This design was run with modified .lib files in place of the original ASAP7 PDK's. Gate delays, capacitances and power were changed (see the excerpt below), so these are not the results of the original ASAP7. The PDK's .lef, .gds and wire RC files are unchanged.

### config.mk
export PLATFORM = asap7
export DESIGN_NAME = lif_scheduler
export DESIGN_NICKNAME = d
export VERILOG_FILES = /design/src/rtl/lif_scheduler.sv
export SDC_FILE = /design/constraint.sdc
export NUM_CORES = 1
export LEC_CHECK = 0
export CAP_MARGIN = 20
export CORE_AREA = 2 2 13.8 14
export CORNER = TC
export CTS_BUF_LIST = BUFx8_ASAP7_75t_R
export DETAILED_ROUTE_END_ITERATION = 6
export DIE_AREA = 0 0 15.8 16
export DONT_BUFFER_PORTS = 1
export SYNTH_ARGS = -nofsm -noshare
export SYNTH_HDL_FRONTEND = slang
export SYNTH_SLANG_ARGS = --single-unit
export TC_NLDM_LIB_FILES = /design/modified/asap7sc7p5t_AO_RVT_TT_nldm_211120.lib /design/modified/asap7sc7p5t_INVBUF_RVT_TT_nldm_220122.lib /design/modified/asap7sc7p5t_OA_RVT_TT_nldm_211120.lib /design/modified/asap7sc7p5t_SIMPLE_RVT_TT_nldm_211120.lib /design/modified/asap7sc7p5t_SEQ_RVT_TT_nldm_220123.lib
### constraint.sdc
# times in ps, capacitances in fF
create_clock -name clk -period 2040 [get_ports clk]
set_input_delay 306 -clock clk [delete_from_list [all_inputs] [get_ports clk]]
set_output_delay 306 -clock clk [all_outputs]
set_load 2 [all_outputs]
### src/rtl/lif_scheduler.sv
// Time-multiplexed leaky integrate-and-fire scheduler: one shared 8-bit update datapath walks
// N_NEURONS membranes per timestep. Optional refractory behaviour via `define LIF_REFRACTORY_EN.
module lif_scheduler #(
  parameter int N_NEURONS = 4,
  parameter int THRESHOLD = 128,
  parameter int WEIGHT    = 64,
  localparam int IW = (N_NEURONS > 1) ? $clog2(N_NEURONS) : 1
) (
  input  logic                 clk,
  input  logic                 rst,
  input  logic [7:0]           current,
  input  logic [2:0]           beta,
  input  logic                 start,
  output logic                 busy,
  output logic                 done,
  output logic [N_NEURONS-1:0] spikes,
  input  logic [IW-1:0]        rd_idx,
  output logic [7:0]           rd_data,
  output logic [1:0]           dbg_state
);

  // Handshake: start is sampled only in IDLE; busy covers UPDATE and DONE;
  // done is a one-cycle pulse in DONE, and spikes are valid from that cycle on.
  typedef enum logic [1:0] {
    S_IDLE   = 2'd0,
    S_UPDATE = 2'd1,
    S_DONE   = 2'd2
  } state_t;

  localparam logic [7:0]    TH8  = 8'(THRESHOLD);
  localparam logic [7:0]    W8   = 8'(WEIGHT);
  localparam logic [IW-1:0] LAST = IW'(N_NEURONS - 1);

  state_t               state, state_n;
  logic [IW-1:0]        idx;
  logic [7:0]           cur_q;
  logic [2:0]           beta_q;
  logic [7:0]           mem [N_NEURONS];
  logic [N_NEURONS-1:0] work_spk, work_next;

  logic [7:0] mem_cur, decay, inj, sum_sat, new_mem;
  logic [8:0] sum9;
  logic       fire;

  assign busy      = (state != S_IDLE);
  assign done      = (state == S_DONE);
  assign dbg_state = state;

  always_ff @(posedge clk or posedge rst) begin
    if (rst) state <= S_IDLE;
    else     state <= state_n;
  end

  always_comb begin
    state_n = state;
    case (state)
      S_IDLE:   if (start) state_n = S_UPDATE;
      S_UPDATE: if (idx == LAST) state_n = S_DONE;
      S_DONE:   state_n = S_IDLE;
      default:  state_n = S_IDLE;
    endcase
  end

  // Shared per-neuron update; the input of neuron idx>0 comes from this timestep's spike of idx-1.
  always_comb begin
    mem_cur = mem[idx];
    decay   = mem_cur >> beta_q;
    if (idx == '0)                   inj = cur_q;
    else if (work_spk[idx - IW'(1)]) inj = W8;
    else                             inj = 8'd0;
    sum9    = {1'b0, decay} + {1'b0, inj};
    sum_sat = sum9[8] ? 8'hFF : sum9[7:0];
    fire    = (sum_sat >= TH8);
    new_mem = fire ? (sum_sat - TH8) : sum_sat;
`ifdef LIF_REFRACTORY_EN
    if (spikes[idx]) begin
      fire    = 1'b0;
      new_mem = 8'd0;
    end
`endif
    work_next      = work_spk;
    work_next[idx] = fire;
  end

  always_ff @(posedge clk or posedge rst) begin
    if (rst) begin
      idx      <= '0;
      cur_q    <= '0;
      beta_q   <= '0;
      work_spk <= '0;
      spikes   <= '0;
      for (int i = 0; i < N_NEURONS; i++) mem[i] <= '0;
    end else begin
      case (state)
        S_IDLE: begin
          if (start) begin
            cur_q    <= current;
            beta_q   <= beta;
            idx      <= '0;
            work_spk <= '0;
          end
        end
        S_UPDATE: begin
          mem[idx] <= new_mem;
          work_spk <= work_next;
          if (idx == LAST) spikes <= work_next;
          else             idx    <= idx + IW'(1);
        end
        default: idx <= '0;
      endcase
    end
  end

  always_comb begin
    rd_data = 8'd0;
    if (int'(rd_idx) < N_NEURONS) rd_data = mem[rd_idx];
  end

endmodule

### asap7_excerpts/config.mk
# Excerpt of asap7/config.mk
# A value set with ?= is a default, which the design's own settings replace.
export DONT_USE_CELLS          = *x1p*_ASAP7* *xp*_ASAP7*
export DONT_USE_CELLS          += SDF* ICG*
export PLACE_DENSITY ?= 0.60
export MIN_ROUTING_LAYER       ?= M2
export MIN_CLK_ROUTING_LAYER   ?= M4
export MAX_ROUTING_LAYER       ?= M7
### asap7_excerpts/tech.lef
# Excerpt of asap7/lef/asap7_tech_1x_201209.lef
LAYER M2
  TYPE ROUTING ;
  DIRECTION HORIZONTAL ;
  WIDTH 0.018 ;
  PITCH 0.045 0.036 ;
END M2
LAYER M3
  TYPE ROUTING ;
  DIRECTION VERTICAL ;
  PITCH 0.036 ;
  WIDTH 0.018 ;
END M3
LAYER M4
  TYPE ROUTING ;
  DIRECTION HORIZONTAL ;
  PITCH 0.048 ;
  WIDTH 0.024 ;
END M4
LAYER M5
  TYPE ROUTING ;
  DIRECTION VERTICAL ;
  PITCH 0.048 ;
  WIDTH 0.024 ;
END M5
LAYER M6
  TYPE ROUTING ;
  DIRECTION HORIZONTAL ;
  PITCH 0.064 ;
  WIDTH 0.032 ;
END M6
LAYER M7
  TYPE ROUTING ;
  DIRECTION VERTICAL ;
  PITCH 0.064 ;
  WIDTH 0.032 ;
  TYPE ROUTING ;
  DIRECTION VERTICAL ;
END M7
# Excerpt of asap7/lef/asap7sc7p5t_28_R_1x_220121a.lef
SITE asap7sc7p5t
  CLASS CORE ;
  SIZE 0.054 BY 0.270 ;
END asap7sc7p5t
### asap7_excerpts/setRC.tcl
# Excerpt of asap7/setRC.tcl
# kohm/um and fF/um, for estimates until the routed wires are extracted.
set_layer_rc -layer M2 -resistance 4.62311E-02 -capacitance 1.84542E-01
set_layer_rc -layer M3 -resistance 3.63251E-02 -capacitance 1.53955E-01
set_layer_rc -layer M4 -resistance 2.03083E-02 -capacitance 1.89434E-01
set_layer_rc -layer M5 -resistance 1.93005E-02 -capacitance 1.71593E-01
set_layer_rc -layer M6 -resistance 1.18619E-02 -capacitance 1.76146E-01
set_layer_rc -layer M7 -resistance 1.25311E-02 -capacitance 1.47030E-01
set_wire_rc -signal -resistance 3.23151E-02 -capacitance 1.73323E-01
set_wire_rc -clock -resistance 5.13971E-02 -capacitance 1.44549E-01
### asap7_excerpts/modified/cells.lib
/* modified .lib (not the original values) */
/* An excerpt, not the whole library; the values are the modified ones that the flow read. Cells:
   for some kinds of gate, the type with the most total area after synthesis of the first run. Some
   cells of the worst setup path after layout of the first run are included. Some of that path's
   arcs have their delay table, with only the index points near the path's slews and loads. Of an
   arc's conditions, only those that set its delay on the path are kept. Further tables are
   examples, with their first few index points only. Units and nominal conditions, the same in each
   file, are given once. Other cells, attributes and tables are omitted. */
/* /design/modified/asap7sc7p5t_AO_RVT_TT_nldm_211120.lib (modified) */
library (asap7sc7p5t_AO_RVT_TT_nldm_211120) {
  delay_model : table_lookup;
  capacitive_load_unit (1,ff);
  leakage_power_unit : "1pW";
  time_unit : "1ps";
  voltage_unit : "1V";
  input_threshold_pct_fall : 50;
  input_threshold_pct_rise : 50;
  nom_voltage : 0.7;
  output_threshold_pct_fall : 50;
  output_threshold_pct_rise : 50;
  slew_lower_threshold_pct_fall : 10;
  slew_lower_threshold_pct_rise : 10;
  slew_upper_threshold_pct_fall : 90;
  slew_upper_threshold_pct_rise : 90;
  lu_table_template (delay_template_7x7_x1) {
    variable_1 : input_net_transition;
    variable_2 : total_output_net_capacitance;
  }
  cell (AO211x2_ASAP7_75t_R) {
    area : 0.23328;
    pin (Y) {
      direction : output;
      function : "(A1 * A2) + (B) + (C)";
      timing () {
        related_pin : "A2";
        timing_sense : positive_unate;
        timing_type : combinational;
        cell_fall (delay_template_7x7_x1) {
          index_1 ("10, 20");
          index_2 ("2.88, 5.76, 11.52");
          values ( \
            "33.8753, 40.6324, 52.5224", \
            "36.4511, 43.2148, 55.1012" \
          );
        }
      }
    }
    pin (A1) {
      direction : input;
      capacitance : 0.723722;
    }
    pin (A2) {
      direction : input;
      capacitance : 0.681912;
    }
    pin (B) {
      direction : input;
      capacitance : 0.656107;
    }
    pin (C) {
      direction : input;
      capacitance : 0.687895;
    }
  }
  cell (AO21x1_ASAP7_75t_R) {
    area : 0.08748;
    leakage_power () {
      value : 123.76;
    }
    pin (Y) {
      direction : output;
      function : "(A1 * A2) + (B)";
    }
    pin (A1) {
      direction : input;
      capacitance : 0.44482;
    }
    pin (A2) {
      direction : input;
      capacitance : 0.456016;
    }
    pin (B) {
      direction : input;
      capacitance : 0.45659;
    }
  }
}
/* /design/modified/asap7sc7p5t_INVBUF_RVT_TT_nldm_220122.lib (modified) */
library (asap7sc7p5t_INVBUF_RVT_TT_nldm_211120) {
  lu_table_template (delay_template_7x7_x1) {
    variable_1 : input_net_transition;
    variable_2 : total_output_net_capacitance;
  }
  cell (BUFx2_ASAP7_75t_R) {
    area : 0.0729;
    leakage_power () {
      value : 170.532;
    }
    pin (Y) {
      direction : output;
      function : "A";
      timing () {
        related_pin : "A";
        timing_sense : positive_unate;
        timing_type : combinational;
        cell_rise (delay_template_7x7_x1) {
          index_1 ("5, 10, 20");
          index_2 ("1.44, 2.88");
          values ( \
            "28.4509, 34.0212", \
            "31.4374, 36.8907", \
            "36.8648, 42.3549" \
          );
        }
      }
    }
    pin (A) {
      direction : input;
      capacitance : 0.539622;
    }
  }
  cell (INVx1_ASAP7_75t_R) {
    area : 0.04374;
    leakage_power () {
      value : 63.4369;
    }
    pin (Y) {
      direction : output;
      function : "!A";
      timing () {
        related_pin : "A";
        timing_sense : negative_unate;
        timing_type : combinational;
        cell_fall (delay_template_7x7_x1) {
          index_1 ("80, 160, 320");
          index_2 ("2.88, 5.76, 11.52");
          values ( \
            "54.7744, 77.7851, 112.26", \
            "73.2031, 105.152, 152.013", \
            "96.6654, 140.792, 205.719" \
          );
        }
      }
    }
    pin (A) {
      direction : input;
      capacitance : 0.632327;
    }
  }
}
/* /design/modified/asap7sc7p5t_OA_RVT_TT_nldm_211120.lib (modified) */
library (asap7sc7p5t_OA_RVT_TT_nldm_211120) {
  lu_table_template (delay_template_7x7_x1) {
    variable_1 : input_net_transition;
    variable_2 : total_output_net_capacitance;
  }
  power_lut_template (power_template_7x7_x1) {
    variable_1 : input_transition_time;
    variable_2 : total_output_net_capacitance;
  }
  cell (OA211x2_ASAP7_75t_R) {
    area : 0.11664;
    pin (Y) {
      direction : output;
      function : "(A1 * B * C) + (A2 * B * C)";
      timing () {
        related_pin : "C";
        timing_sense : positive_unate;
        timing_type : combinational;
        when : "(A1 * A2 * B)";
        cell_fall (delay_template_7x7_x1) {
          index_1 ("80, 160");
          index_2 ("1.44, 2.88, 5.76");
          values ( \
            "102.546, 109.161, 119.499", \
            "138.398, 145.752, 157.112" \
          );
        }
      }
    }
    pin (A1) {
      direction : input;
      capacitance : 0.341664;
    }
    pin (A2) {
      direction : input;
      capacitance : 0.361836;
    }
    pin (B) {
      direction : input;
      capacitance : 0.275668;
    }
    pin (C) {
      direction : input;
      capacitance : 0.283118;
    }
  }
  cell (OA21x2_ASAP7_75t_R) {
    area : 0.10206;
    leakage_power () {
      value : 190.27;
    }
    pin (Y) {
      direction : output;
      function : "(A1 * B) + (A2 * B)";
      internal_power () {
        related_pin : "B";
        when : "(!A1 * A2)";
        rise_power (power_template_7x7_x1) {
          index_1 ("5, 10, 20");
          index_2 ("1.44, 2.88");
          values ( \
            "0.114993, 0.12055", \
            "0.112542, 0.117931", \
            "0.109771, 0.112267" \
          );
        }
      }
    }
    pin (A1) {
      direction : input;
      capacitance : 0.388279;
    }
    pin (A2) {
      direction : input;
      capacitance : 0.409424;
    }
    pin (B) {
      direction : input;
      capacitance : 0.400858;
    }
  }
}
/* /design/modified/asap7sc7p5t_SIMPLE_RVT_TT_nldm_211120.lib (modified) */
library (asap7sc7p5t_SIMPLE_RVT_TT_nldm_211120) {
  lu_table_template (delay_template_7x7_x1) {
    variable_1 : input_net_transition;
    variable_2 : total_output_net_capacitance;
  }
  power_lut_template (power_template_7x7_x1) {
    variable_1 : input_transition_time;
    variable_2 : total_output_net_capacitance;
  }
  cell (AND2x2_ASAP7_75t_R) {
    area : 0.08748;
    leakage_power () {
      value : 106.348;
    }
    pin (Y) {
      direction : output;
      function : "(A * B)";
      timing () {
        related_pin : "A";
        timing_sense : positive_unate;
        timing_type : combinational;
        cell_fall (delay_template_7x7_x1) {
          index_1 ("20, 40, 80");
          index_2 ("1.44, 2.88, 5.76");
          values ( \
            "40.163, 45.0798, 53.4174", \
            "50.6551, 55.7135, 64.1331", \
            "66.3752, 71.8067, 80.6402" \
          );
        }
      }
    }
    pin (A) {
      direction : input;
      capacitance : 0.434993;
    }
    pin (B) {
      direction : input;
      capacitance : 0.47369;
    }
  }
  cell (FAx1_ASAP7_75t_R) {
    area : 0.20412;
    pin (CON) {
      direction : output;
      function : "(!A * !B) + (!A * !CI) + (!B * !CI)";
      timing () {
        related_pin : "A";
        timing_sense : negative_unate;
        timing_type : combinational;
        when : "(!B * CI)";
        cell_fall (delay_template_7x7_x1) {
          index_1 ("10, 20, 40, 80");
          index_2 ("0.72, 1.44");
          values ( \
            "17.6372, 22.2338", \
            "20.3964, 24.9894", \
            "24.8504, 29.9748", \
            "31.3694, 37.5615" \
          );
        }
      }
    }
    pin (SN) {
      direction : output;
      function : "(A * B * !CI) + (A * !B * CI) + (!A * B * CI) + (!A * !B * !CI)";
    }
    pin (A) {
      direction : input;
      capacitance : 1.69907;
    }
    pin (B) {
      direction : input;
      capacitance : 1.85694;
    }
    pin (CI) {
      direction : input;
      capacitance : 1.38985;
    }
  }
  cell (MAJx2_ASAP7_75t_R) {
    area : 0.13122;
    leakage_power () {
      value : 173.044;
    }
    pin (Y) {
      direction : output;
      function : "(A * B) + (A * C) + (B * C)";
    }
    pin (A) {
      direction : input;
      capacitance : 0.555785;
    }
    pin (B) {
      direction : input;
      capacitance : 1.04877;
    }
    pin (C) {
      direction : input;
      capacitance : 0.891879;
    }
  }
  cell (NAND2x1_ASAP7_75t_R) {
    area : 0.08748;
    leakage_power () {
      value : 118.606;
    }
    pin (Y) {
      direction : output;
      function : "(!A) + (!B)";
      timing () {
        related_pin : "A";
        timing_sense : negative_unate;
        timing_type : combinational;
        cell_rise (delay_template_7x7_x1) {
          index_1 ("5, 10");
          index_2 ("0.72, 1.44, 2.88");
          values ( \
            "16.3958, 21.0793, 30.214", \
            "19.1061, 23.9433, 33.0476" \
          );
        }
      }
      internal_power () {
        related_pin : "B";
        rise_power (power_template_7x7_x1) {
          index_1 ("5, 10");
          index_2 ("0.72, 1.44, 2.88");
          values ( \
            "0.143482, 0.14919, 0.153813", \
            "0.137838, 0.142309, 0.147482" \
          );
        }
      }
    }
    pin (A) {
      direction : input;
      capacitance : 0.673324;
    }
    pin (B) {
      direction : input;
      capacitance : 0.673425;
    }
  }
  cell (NOR2x1_ASAP7_75t_R) {
    area : 0.08748;
    leakage_power () {
      value : 77.139;
    }
    pin (Y) {
      direction : output;
      function : "(!A * !B)";
      timing () {
        related_pin : "A";
        timing_sense : negative_unate;
        timing_type : combinational;
        cell_rise (delay_template_7x7_x1) {
          index_1 ("5, 10, 20");
          index_2 ("0.72, 1.44, 2.88");
          values ( \
            "9.68598, 12.614, 18.3823", \
            "11.2552, 14.2064, 20.0046", \
            "13.7466, 17.0305, 22.8599" \
          );
        }
      }
    }
    pin (A) {
      direction : input;
      capacitance : 0.89121;
    }
    pin (B) {
      direction : input;
      capacitance : 0.90529;
    }
  }
  cell (OR2x2_ASAP7_75t_R) {
    area : 0.08748;
    pin (Y) {
      direction : output;
      function : "(A) + (B)";
      timing () {
        related_pin : "B";
        timing_sense : positive_unate;
        timing_type : combinational;
        cell_rise (delay_template_7x7_x1) {
          index_1 ("10, 20, 40");
          index_2 ("1.44, 2.88, 5.76");
          values ( \
            "24.0859, 28.3375, 35.8151", \
            "28.2067, 32.3464, 39.803", \
            "35.0635, 39.2916, 46.8246" \
          );
        }
      }
    }
    pin (A) {
      direction : input;
      capacitance : 0.435777;
    }
    pin (B) {
      direction : input;
      capacitance : 0.447857;
    }
  }
  cell (OR3x1_ASAP7_75t_R) {
    area : 0.08748;
    leakage_power () {
      value : 107.677;
    }
    pin (Y) {
      direction : output;
      function : "(A) + (B) + (C)";
    }
    pin (A) {
      direction : input;
      capacitance : 0.508698;
    }
    pin (B) {
      direction : input;
      capacitance : 0.475633;
    }
    pin (C) {
      direction : input;
      capacitance : 0.475879;
    }
  }
  cell (TIEHIx1_ASAP7_75t_R) {
    area : 0.04374;
    leakage_power () {
      value : 0.622551;
    }
    pin (H) {
      direction : output;
      function : "1";
    }
  }
  cell (XOR2x2_ASAP7_75t_R) {
    area : 0.16038;
    leakage_power () {
      value : 253.653;
    }
    pin (Y) {
      direction : output;
      function : "(A * !B) + (!A * B)";
      timing () {
        related_pin : "A";
        timing_sense : negative_unate;
        timing_type : combinational;
        when : "B";
        cell_rise (delay_template_7x7_x1) {
          index_1 ("10, 20");
          index_2 ("1.44, 2.88");
          values ( \
            "50.6971, 56.4045", \
            "55.5811, 61.2276" \
          );
        }
      }
    }
    pin (A) {
      direction : input;
      capacitance : 0.801128;
    }
    pin (B) {
      direction : input;
      capacitance : 0.845667;
    }
  }
}
/* /design/modified/asap7sc7p5t_SEQ_RVT_TT_nldm_220123.lib (modified) */
library (asap7sc7p5t_SEQ_RVT_TT_nldm_220123) {
  lu_table_template (delay_template_7x7) {
    variable_1 : input_net_transition;
    variable_2 : total_output_net_capacitance;
  }
  power_lut_template (passive_power_template_7x1) {
    variable_1 : input_transition_time;
  }
  cell (DFFASRHQNx1_ASAP7_75t_R) {
    area : 0.37908;
    leakage_power () {
      value : 170.247;
    }
    pin (QN) {
      direction : output;
      function : "IQN";
      timing () {
        related_pin : "CLK";
        timing_sense : non_unate;
        timing_type : rising_edge;
        cell_rise (delay_template_7x7) {
          index_1 ("20, 40, 80");
          index_2 ("5.76, 11.52");
          values ( \
            "146.503, 188.783", \
            "156.209, 198.447", \
            "169.959, 212.228" \
          );
        }
      }
    }
    pin (CLK) {
      direction : input;
      capacitance : 0.425867;
      internal_power () {
        when : "(!D * !RESETN * !SETN * !QN)";
        rise_power (passive_power_template_7x1) {
          index_1 ("5, 10");
          values ( \
            "0.221622, 0.21921" \
          );
        }
      }
    }
    pin (D) {
      direction : input;
      capacitance : 0.516745;
    }
    pin (RESETN) {
      direction : input;
      capacitance : 0.680607;
    }
    pin (SETN) {
      direction : input;
      capacitance : 0.993094;
    }
    ff (IQN,IQNN) {
      clear : "!SETN";
      clocked_on : "CLK";
      next_state : "!D";
      preset : "!RESETN";
    }
  }
}
# results with the modified .lib
* Cells and area after synthesis of the first run, for the excerpt's cell types
Cells by type:
- DFFASRHQNx1 | number 50, area 18.954 um^2
- NAND2x1 | number 59, area 5.161 um^2
- OA21x2 | number 48, area 4.899 um^2
- BUFx2 | number 42, area 3.062 um^2
- AO21x1 | number 32, area 2.799 um^2
- OA211x2 | number 23, area 2.683 um^2
- AND2x2 | number 23, area 2.012 um^2
- INVx1 | number 43, area 1.881 um^2
- OR3x1 | number 21, area 1.837 um^2
- NOR2x1 | number 20, area 1.750 um^2
- OR2x2 | number 13, area 1.137 um^2
- XOR2x2 | number 7, area 1.123 um^2
- MAJx2 | number 2, area 0.262 um^2
- AO211x2 | number 1, area 0.233 um^2
- FAx1 | number 1, area 0.204 um^2
- TIEHIx1 | number 1, area 0.044 um^2
- types not in the excerpt (21) | number 47, area 5.817 um^2
- total | number 433, area 53.859 um^2

* Slew, load and delay along the final worst setup path of the first run
Extracted parasitics: loads include the wires, and delays are computed at the effective capacitance, not at the whole load.
Launch: path kind register to register, launch clock arrival 87.4 ps
Arc by arc:
- DFFASRHQNx1 | pins CLK -> QN, edge in and out rise -> rise, wire delay to the input 0.0 ps, slew at the input 31.2 ps, fanout 16, load 9.30 fF, arc delay 177.4 ps, arrival at the output 264.7 ps
- INVx1 | pins A -> Y, edge in and out rise -> fall, wire delay to the input 1.1 ps, slew at the input 167.8 ps, fanout 9, load 4.80 fF, arc delay 95.8 ps, arrival at the output 361.6 ps
- OA211x2 | pins C -> Y, edge in and out fall -> fall, wire delay to the input 0.3 ps, slew at the input 120.6 ps, fanout 4, load 2.28 fF, arc delay 124.8 ps, arrival at the output 486.7 ps
- OA211x2 | pins A2 -> Y, edge in and out fall -> fall, wire delay to the input 0.2 ps, slew at the input 34.0 ps, fanout 1, load 0.71 fF, arc delay 61.5 ps, arrival at the output 548.4 ps
- OR4x1 | pins D -> Y, edge in and out fall -> fall, wire delay to the input 0.1 ps, slew at the input 25.5 ps, fanout 2, load 1.14 fF, arc delay 52.7 ps, arrival at the output 601.2 ps
- AND4x1 | pins C -> Y, edge in and out fall -> fall, wire delay to the input 0.1 ps, slew at the input 23.0 ps, fanout 2, load 1.77 fF, arc delay 40.2 ps, arrival at the output 641.5 ps
- INVx1 | pins A -> Y, edge in and out fall -> rise, wire delay to the input 0.1 ps, slew at the input 25.6 ps, fanout 1, load 1.75 fF, arc delay 29.9 ps, arrival at the output 671.6 ps
- FAx1 | pins A -> CON, edge in and out rise -> fall, wire delay to the input 0.1 ps, slew at the input 36.1 ps, fanout 2, load 1.36 fF, arc delay 28.4 ps, arrival at the output 700.1 ps
- AND2x2 | pins A -> Y, edge in and out fall -> fall, wire delay to the input 0.1 ps, slew at the input 38.8 ps, fanout 1, load 0.78 fF, arc delay 47.7 ps, arrival at the output 747.9 ps
- AO211x2 | pins A2 -> Y, edge in and out fall -> fall, wire delay to the input 0.1 ps, slew at the input 13.6 ps, fanout 4, load 2.89 fF, arc delay 34.7 ps, arrival at the output 782.6 ps
- XOR2x2 | pins A -> Y, edge in and out fall -> rise, wire delay to the input 0.4 ps, slew at the input 18.9 ps, fanout 3, load 1.71 fF, arc delay 56.0 ps, arrival at the output 839.0 ps
- OR2x2 | pins B -> Y, edge in and out rise -> rise, wire delay to the input 0.1 ps, slew at the input 20.7 ps, fanout 2, load 1.01 fF, arc delay 27.2 ps, arrival at the output 866.3 ps
- OA21x2 | pins A1 -> Y, edge in and out rise -> rise, wire delay to the input 0.1 ps, slew at the input 12.7 ps, fanout 1, load 0.59 fF, arc delay 34.0 ps, arrival at the output 900.4 ps
End of the path: arrival time 900.4 ps, required time 2095.8 ps, path slack 1195.4 ps

# results with the modified .lib
==> flow_summary.toml, run 1 <==
[grt]
grt_max_degree = 51
overflow = 0
first_global_vias = 3142
grt_first_pass_wirelength_um = 1680
gr-usage-all-layers_pct = 5.17

[clock_network]
cts_hold_buf = 0
cts_root_buffer = "BUFx8"
post_cts.repair.setup_buffers = 0
cts.sinks = 50
cts_resized = 0
cts_buffer_depth = 2
htreeDepth = 2
clkLatencyLatePin_ps = 87
cts_tree = "done"
path_clk_slew_ps = 31
cts_buffers = 5

[routing]
wl_per_cell_um = 2.09
wl_m3_um = 539
vias = 3549
first_pass_iters = 4
drc_errors = 0
viasPerCell = 6.84
ant_nets = 0
drt_iter0_drc = 89
wl_m4_um = 89
routedLengthm2_um = 439
routed_wl_um = 1080

[min_path]
hold_path_class = "reg2reg"

[logic_synthesis]
netlist_instances = 433
synth_warnings = 1
syn_area_um2 = 53.9
async_reset_ff_share_pct = 100
ys.flop_type = "DFFASRHQNx1"
ys_types = 37
synth-seq-cells = 50
syn_area_per_cell_um2 = 0.124
yosysSeqAreaShare_pct = 35.2
ys_top_cells_by_area = "DFFASRHQNx1, NAND2x1, OA21x2"
yosysTopAreaCell = "DFFASRHQNx1"
synth_top_area_share_pct = 35.2

[sta]
tightest_slew_ps = 226
layout_setup_ws_ps = 1195
finalHoldViolations = 0
period_minus_slack_ps = 845
slew_violations = 0
final.setup_skew_ps = 5.71
finalSetupViolCount = 0
setup_tns_ps = 0
finalCritPeriodShare_pct = 41.4
max-slew-margin-rel_pct = 29.4
max_clock_freq_mhz = 1180
rsz0062_at_grt = "false"

[worst_setup_path]
crit_required_ps = 2096
max_stage_delay_ps = 177
crit_buf_inv = 2
endpoint_kind = "register"
critPathSlowestCell = "DFFASRHQNx1"
critPathArrivalTime_ps = 900
cp_top_family = "compound AO/OA/AOI/OAI gates"
cp-start-kind = "register"
worstPathCellList = "INVx1 > OA211x2 > OA211x2 > OR4x1 > AND4x1 > INVx1 > FAx1 > AND2x2 > AO211x2 > XOR2x2 > OR2x2 > OA21x2"
cp_max_fo = 16
critPathKind = "reg2reg"

[layout]
n_antenna_cell = 0
fin_nets = 449
instances_no_fill = 519
multi_input_area_um2 = 27.9
drive_gt1_share_pct = 31.4
area_growth_pct = 1.54
fillers = 704
regArea_um2 = 19.0
fin_util_pct = 40.2

[placed_design]
dp_hpwl_um = 801
placedCellCount = 511
pre_cts_ws_ps = 1207
routabilityCongestion = 0.572
portBuffers = 0

[power_and_ir_drop]
p_sw_share_pct = 44.1
p_switching_w = 0.0000846
seq_power_share_pct = 28.6
ir_drop_v = 0.000785
p_leak_nw = 33.7
p_int_w = 0.000107
p_per_area_nw_per_um2 = 3510
power_w = 0.000192
clkPwrFrac_pct = 8.1
power_frac_comb_pct = 63.4

[floorplan]
io_pins = 32
design.core.area_um2 = 136
start_util_pct = 39.6
die_y_um = 16
die_w_um = 15.8
num_rows = 43
die_area_um2 = 253

[outcome]
outcome = "complete, no violations"

[flow_run]
max_cap_violations = 0
cells in the final DEF (no fill, tap or decap), types with 3 or more instances in the layout:
master | Yosys | final
OA211x2 | 23 | 23
NOR2x1 | 20 | 20
TIEHIx1 | 1 | 50
XOR2x2 | 7 | 7
OR2x2 | 13 | 13
AND4x1 | 3 | 3
AO21x1 | 32 | 32
NAND2x1 | 59 | 59
INVx1 | 43 | 43
BUFx8 | 0 | 5
OA21x2 | 48 | 48
AND3x1 | 5 | 5
AND2x2 | 23 | 23
OR3x1 | 21 | 21
DFFASRHQNx1 | 50 | 50
cells by family (layout without fill, tap and decap cells):
family,count (synthesis),in the layout,share of synthesized area [%]
simple gates,146,146,24.0
compound gates,121,121,24.2
buf+inv,102,53,12.9
flops,50,50,35.2
xor+xnor,9,9,2.68
fa+ha+maj,3,3,0.866
other cells,2,51,0.162
worst paths after layout:
| check | slack [ps] | depth (start not counted) | from | endpoint |
|---|---|---|---|---|
| hold / removal | 107 | 1 | work_spk[1]$_DFFE_PP0P_ | work_spk[1]$_DFFE_PP0P_ |
| setup reg to reg | 1195 | 12 | idx[0]$_DFFE_PP0P_ | mem[20]$_DFFE_PP0P_ |
| min in group asynchronous | 241 | 2 | rst | spikes[3]$_DFFE_PP0P_ |
| max in group asynchronous | 1742 | 2 | rst | mem[3]$_DFFE_PP0P_ |
| hold reg to reg | 107 | 1 | work_spk[1]$_DFFE_PP0P_ | work_spk[1]$_DFFE_PP0P_ |
| setup / recovery | 1195 | 12 | idx[0]$_DFFE_PP0P_ | mem[20]$_DFFE_PP0P_ |
through the flow:
step / cell area, um^2 / hold WS [ps]
2_1_floorplan: 56.0 / 102
3_3_place_gp: 53.6 / 107
3_5_place_dp: 53.6 / 111
4_1_cts: 54.7 / 109
5_1_grt: 54.7 / 116
6_report: 54.7 / 107
sequential cells by signal, summed over array words and instances, names as in the netlist:
register / cells
dbg_state: 2
work_spk: 3
mem: 28
cur_q: 8
spikes: 4
idx: 2
beta_q: 3
per-layer routing:
layer  vias to the layer above  share of wire [%]  GRT usage, %
M1                        1343                  -             -
M7                           -                  0             0
M3                         177                 50          10.4
M2                        2011                 41          12.2
M4                          18                8.2          1.52
M6                           0                  0             0
M5                           0                1.4         0.898
power groups by stage:
stage	clock (W)	combinational, W	sequential [W]
final	0.0000155	0.000121	0.0000547
after global routing	0.0000169	0.000129	0.0000561
after CTS	0.0000159	0.000122	0.0000548
after detailed placement	0	0.000121	0.0000556
after global placement	0	0.000121	0.0000556
after floorplan	0	0.000127	0.0000520
worst reg2reg max path, stage delays in order (launching register included):
cell and delay (ps):
DFFASRHQNx1 177, INVx1 97, OA211x2 125, OA211x2 62
OR4x1 53, AND4x1 40, INVx1 30, FAx1 29
AND2x2 48, AO211x2 35, XOR2x2 56, OR2x2 27
OA21x2 34
synthesized netlist by cell type (all sizes together), types with 3 or more instances:
library cell  count
AND2             23
AND3              5
AND4              3
AO21             33
BUF              59
DFFASRHQN        50
INV              43
NAND2            59
NOR2             20
OA21             48
OA211            23
OR2              13
OR3              21
XOR2              7
cell type report:
type / instances / area share, %
clock buffer: 5 / 1.60
clock inverter: 3 / 0.347
inverter: 43 / 3.47
multi-input combinational: 279 / 50.9
sequential: 50 / 34.7
tap: 86 / 4.59
tie: 51 / 4.08
timing repair buffer: 2 / 0.320
No activity file was read; power rests on OpenSTA's default activity.
==> run 2: changes to the inputs <==
==> constraint.sdc (replaced) <==
# times in ps, capacitances in fF
create_clock -name clk -period 780 [get_ports clk]
set_input_delay 117 -clock clk [delete_from_list [all_inputs] [get_ports clk]]
set_output_delay 117 -clock clk [all_outputs]
set_load 2 [all_outputs]
# results with the modified .lib
==> run 2 against run 1 <==
Effect of this change:
- non-clock buffer count grew 4
- worst hold slack lost 75 ps
- clock power grew to 2.6 times the previous value
- flip-flop and latch count is the same
- final cell count up 0.77%
- wire length rose by 0.65%
- sequential power grew to 2.5 times the previous value
- sequential share of layout area shrank 0.27 points
- via count rose by 1.8%
- global-route usage barely moved
- largest cell class unchanged
==> flow_summary.toml, run 2 (synthesized netlist as in run 1, its figures left out) <==
[outcome]
outcome = "complete, no violations"

[worst_setup_path]
critPathArrivalTime_ps = 765
cp-start-kind = "register"
rr_worst_depth = 13
critPathSlowestCell = "DFFASRHQNx1"
rr_startpoint = "idx[1]$_DFFE_PP0P_"
max_stage_delay_ps = 117
crit_required_ps = 836
cp_common_cell = "OA211x2"
r2r_setup_slack_ps = 71
critPathKind = "reg2reg"
r2r_end = "mem[20]$_DFFE_PP0P_"
cp_max_fo = 26
worstPathCellList = "BUFx6f > NAND2x1 > OA211x2 > OA211x2 > OR4x1 > AND4x1 > INVx1 > FAx1 > AND2x2 > AO211x2 > XOR2x2 > OR2x2 > OA21x2"
critPathLaunch = "idx[1]$_DFFE_PP0P_"
endpoint_kind = "register"

[clock_network]
post_cts.repair.setup_buffers = 0
cts_tree = "done"
cts_buffer_depth = 2
cts_root_buffer = "BUFx8"
cts_hold_buf = 0
htreeDepth = 2
clkLatencyLatePin_ps = 86
cts.sinks = 50
cts_buffers = 5
cts_resized = 0
path_clk_slew_ps = 29

[sta]
finalSetupViolCount = 0
finalHoldViolations = 0
slew_violations = 0
rsz0062_at_grt = "false"
max_clock_freq_mhz = 1410
layout_setup_ws_ps = 71.4
tightest_slew_ps = 234
final.setup_skew_ps = 4.44
finalCritPeriodShare_pct = 90.8
setup_tns_ps = 0
max-slew-margin-rel_pct = 27.0
period_minus_slack_ps = 709

[min_path]
hold_depth = 1
whs_endpoint = "beta_q[0]$_DFFE_PP0P_"
hold_path_class = "in2reg"
hold_start = "beta[0]"

[routing]
wl_per_cell_um = 2.08
ant_nets = 0
drt_iter0_drc = 117
routedLengthm2_um = 441
routed_wl_um = 1090
wl_m3_um = 523
first_pass_iters = 4
drc_errors = 0
viasPerCell = 6.91
vias = 3614
wl_m4_um = 101

[layout]
n_antenna_cell = 0
layout_common_cells = "NAND2x1, DFFASRHQNx1, TIEHIx1, OA21x2, INVx1"
fin_util_pct = 40.5
largest_reg_flops = 28
area_growth_pct = 2.33
reg_top3 = "mem (28), cur_q (8), spikes (4)"
fin_nets = 453
regMostFlops = "mem"
final_common_cell = "NAND2x1"
drive_gt1_share_pct = 32.0

[placed_design]
portBuffers = 0
routabilityCongestion = 0.570
dp_hpwl_um = 811
pre_cts_ws_ps = 71.0

[power_and_ir_drop]
ir_drop_v = 0.00173
p_leak_nw = 34.4
p_per_area_nw_per_um2 = 9160

[grt]
grt_max_degree = 51
grt_first_pass_wirelength_um = 1690
first_global_vias = 3225
overflow = 0
gr-usage-all-layers_pct = 5.21

[floorplan]
design.core.area_um2 = 136
die_w_um = 15.8
start_util_pct = 39.6
io_pins = 32
num_rows = 43
die_y_um = 16
die_area_um2 = 253

[flow_run]
max_cap_violations = 0
-- run 2: cell types whose count changed in the layout (fill, tap and decap cells not counted), sizes merged --
cell	delta
BUF	+4
-- run 2: per-layer routing --
layer / GRT usage [%] / vias up / share of wire, %
M1: - / 1351 / -
M5: 1.25 / 0 / 2.2
M6: 0 / 0 / 0
M2: 12.1 / 2035 / 40
M4: 1.80 / 24 / 9.3
M7: 0 / - / 0
M3: 10.2 / 204 / 48
-- run 2: how the worst max path moves through the flow --
| stage | to | slack [ps] |
|---|---|---|
| 6_report | mem[20]$_DFFE_PP0P_ | 71 |
| 5_1_grt | mem[20]$_DFFE_PP0P_ | 48 |
| 4_1_cts | mem[20]$_DFFE_PP0P_ | 74 |
| 3_5_place_dp | mem[20]$_DFFE_PP0P_ | 71 |
| 3_3_place_gp | mem[18]$_DFFE_PP0P_ | 75 |
| 2_1_floorplan | mem[8]$_DFFE_PP0P_ | 64 |
-- run 2: where the power goes --
part           internal, W  switching, W  leakage, nW
combinational     0.000157      0.000170         27.4
clock            0.0000158     0.0000249         1.75
sequential        0.000110     0.0000278         5.29
-- run 2: final cells by class --
cell class / instances / area (um^2)
clock inverter: 3 / 0.204
timing repair buffer: 6 / 0.583
inverter: 43 / 1.90
multi-input combinational: 279 / 27.9
tap: 86 / 2.51
clock buffer: 5 / 0.875
tie: 51 / 2.23
fill: 727 / 80.9
sequential: 50 / 19.0
-- run 2: critical path: cells and delay by family, from the launching register on --
family,cells,cell delay [ps]
xor gates and xnor gates,1,56
AOI/OAI and AO/OA,4,198
adders and majority gates,1,29
DFF,1,117
and+or+nand+nor,5,187
buffers and inverters,2,91
-- run 2: stage by stage --
stage / area, um^2 / hold slack, ps / power [W] / cells
finish: 55.1 / 31.8 / 0.000505 / 523
global route: 55.1 / 26.2 / 0.000531 / 523
CTS: 55.1 / 29.8 / 0.000507 / 523
detailed placement: 54.0 / 112 / 0.000466 / 515
global placement: 54.0 / 110 / 0.000463 / 515
floorplan: 56.0 / 102 / 0.000467 / 482
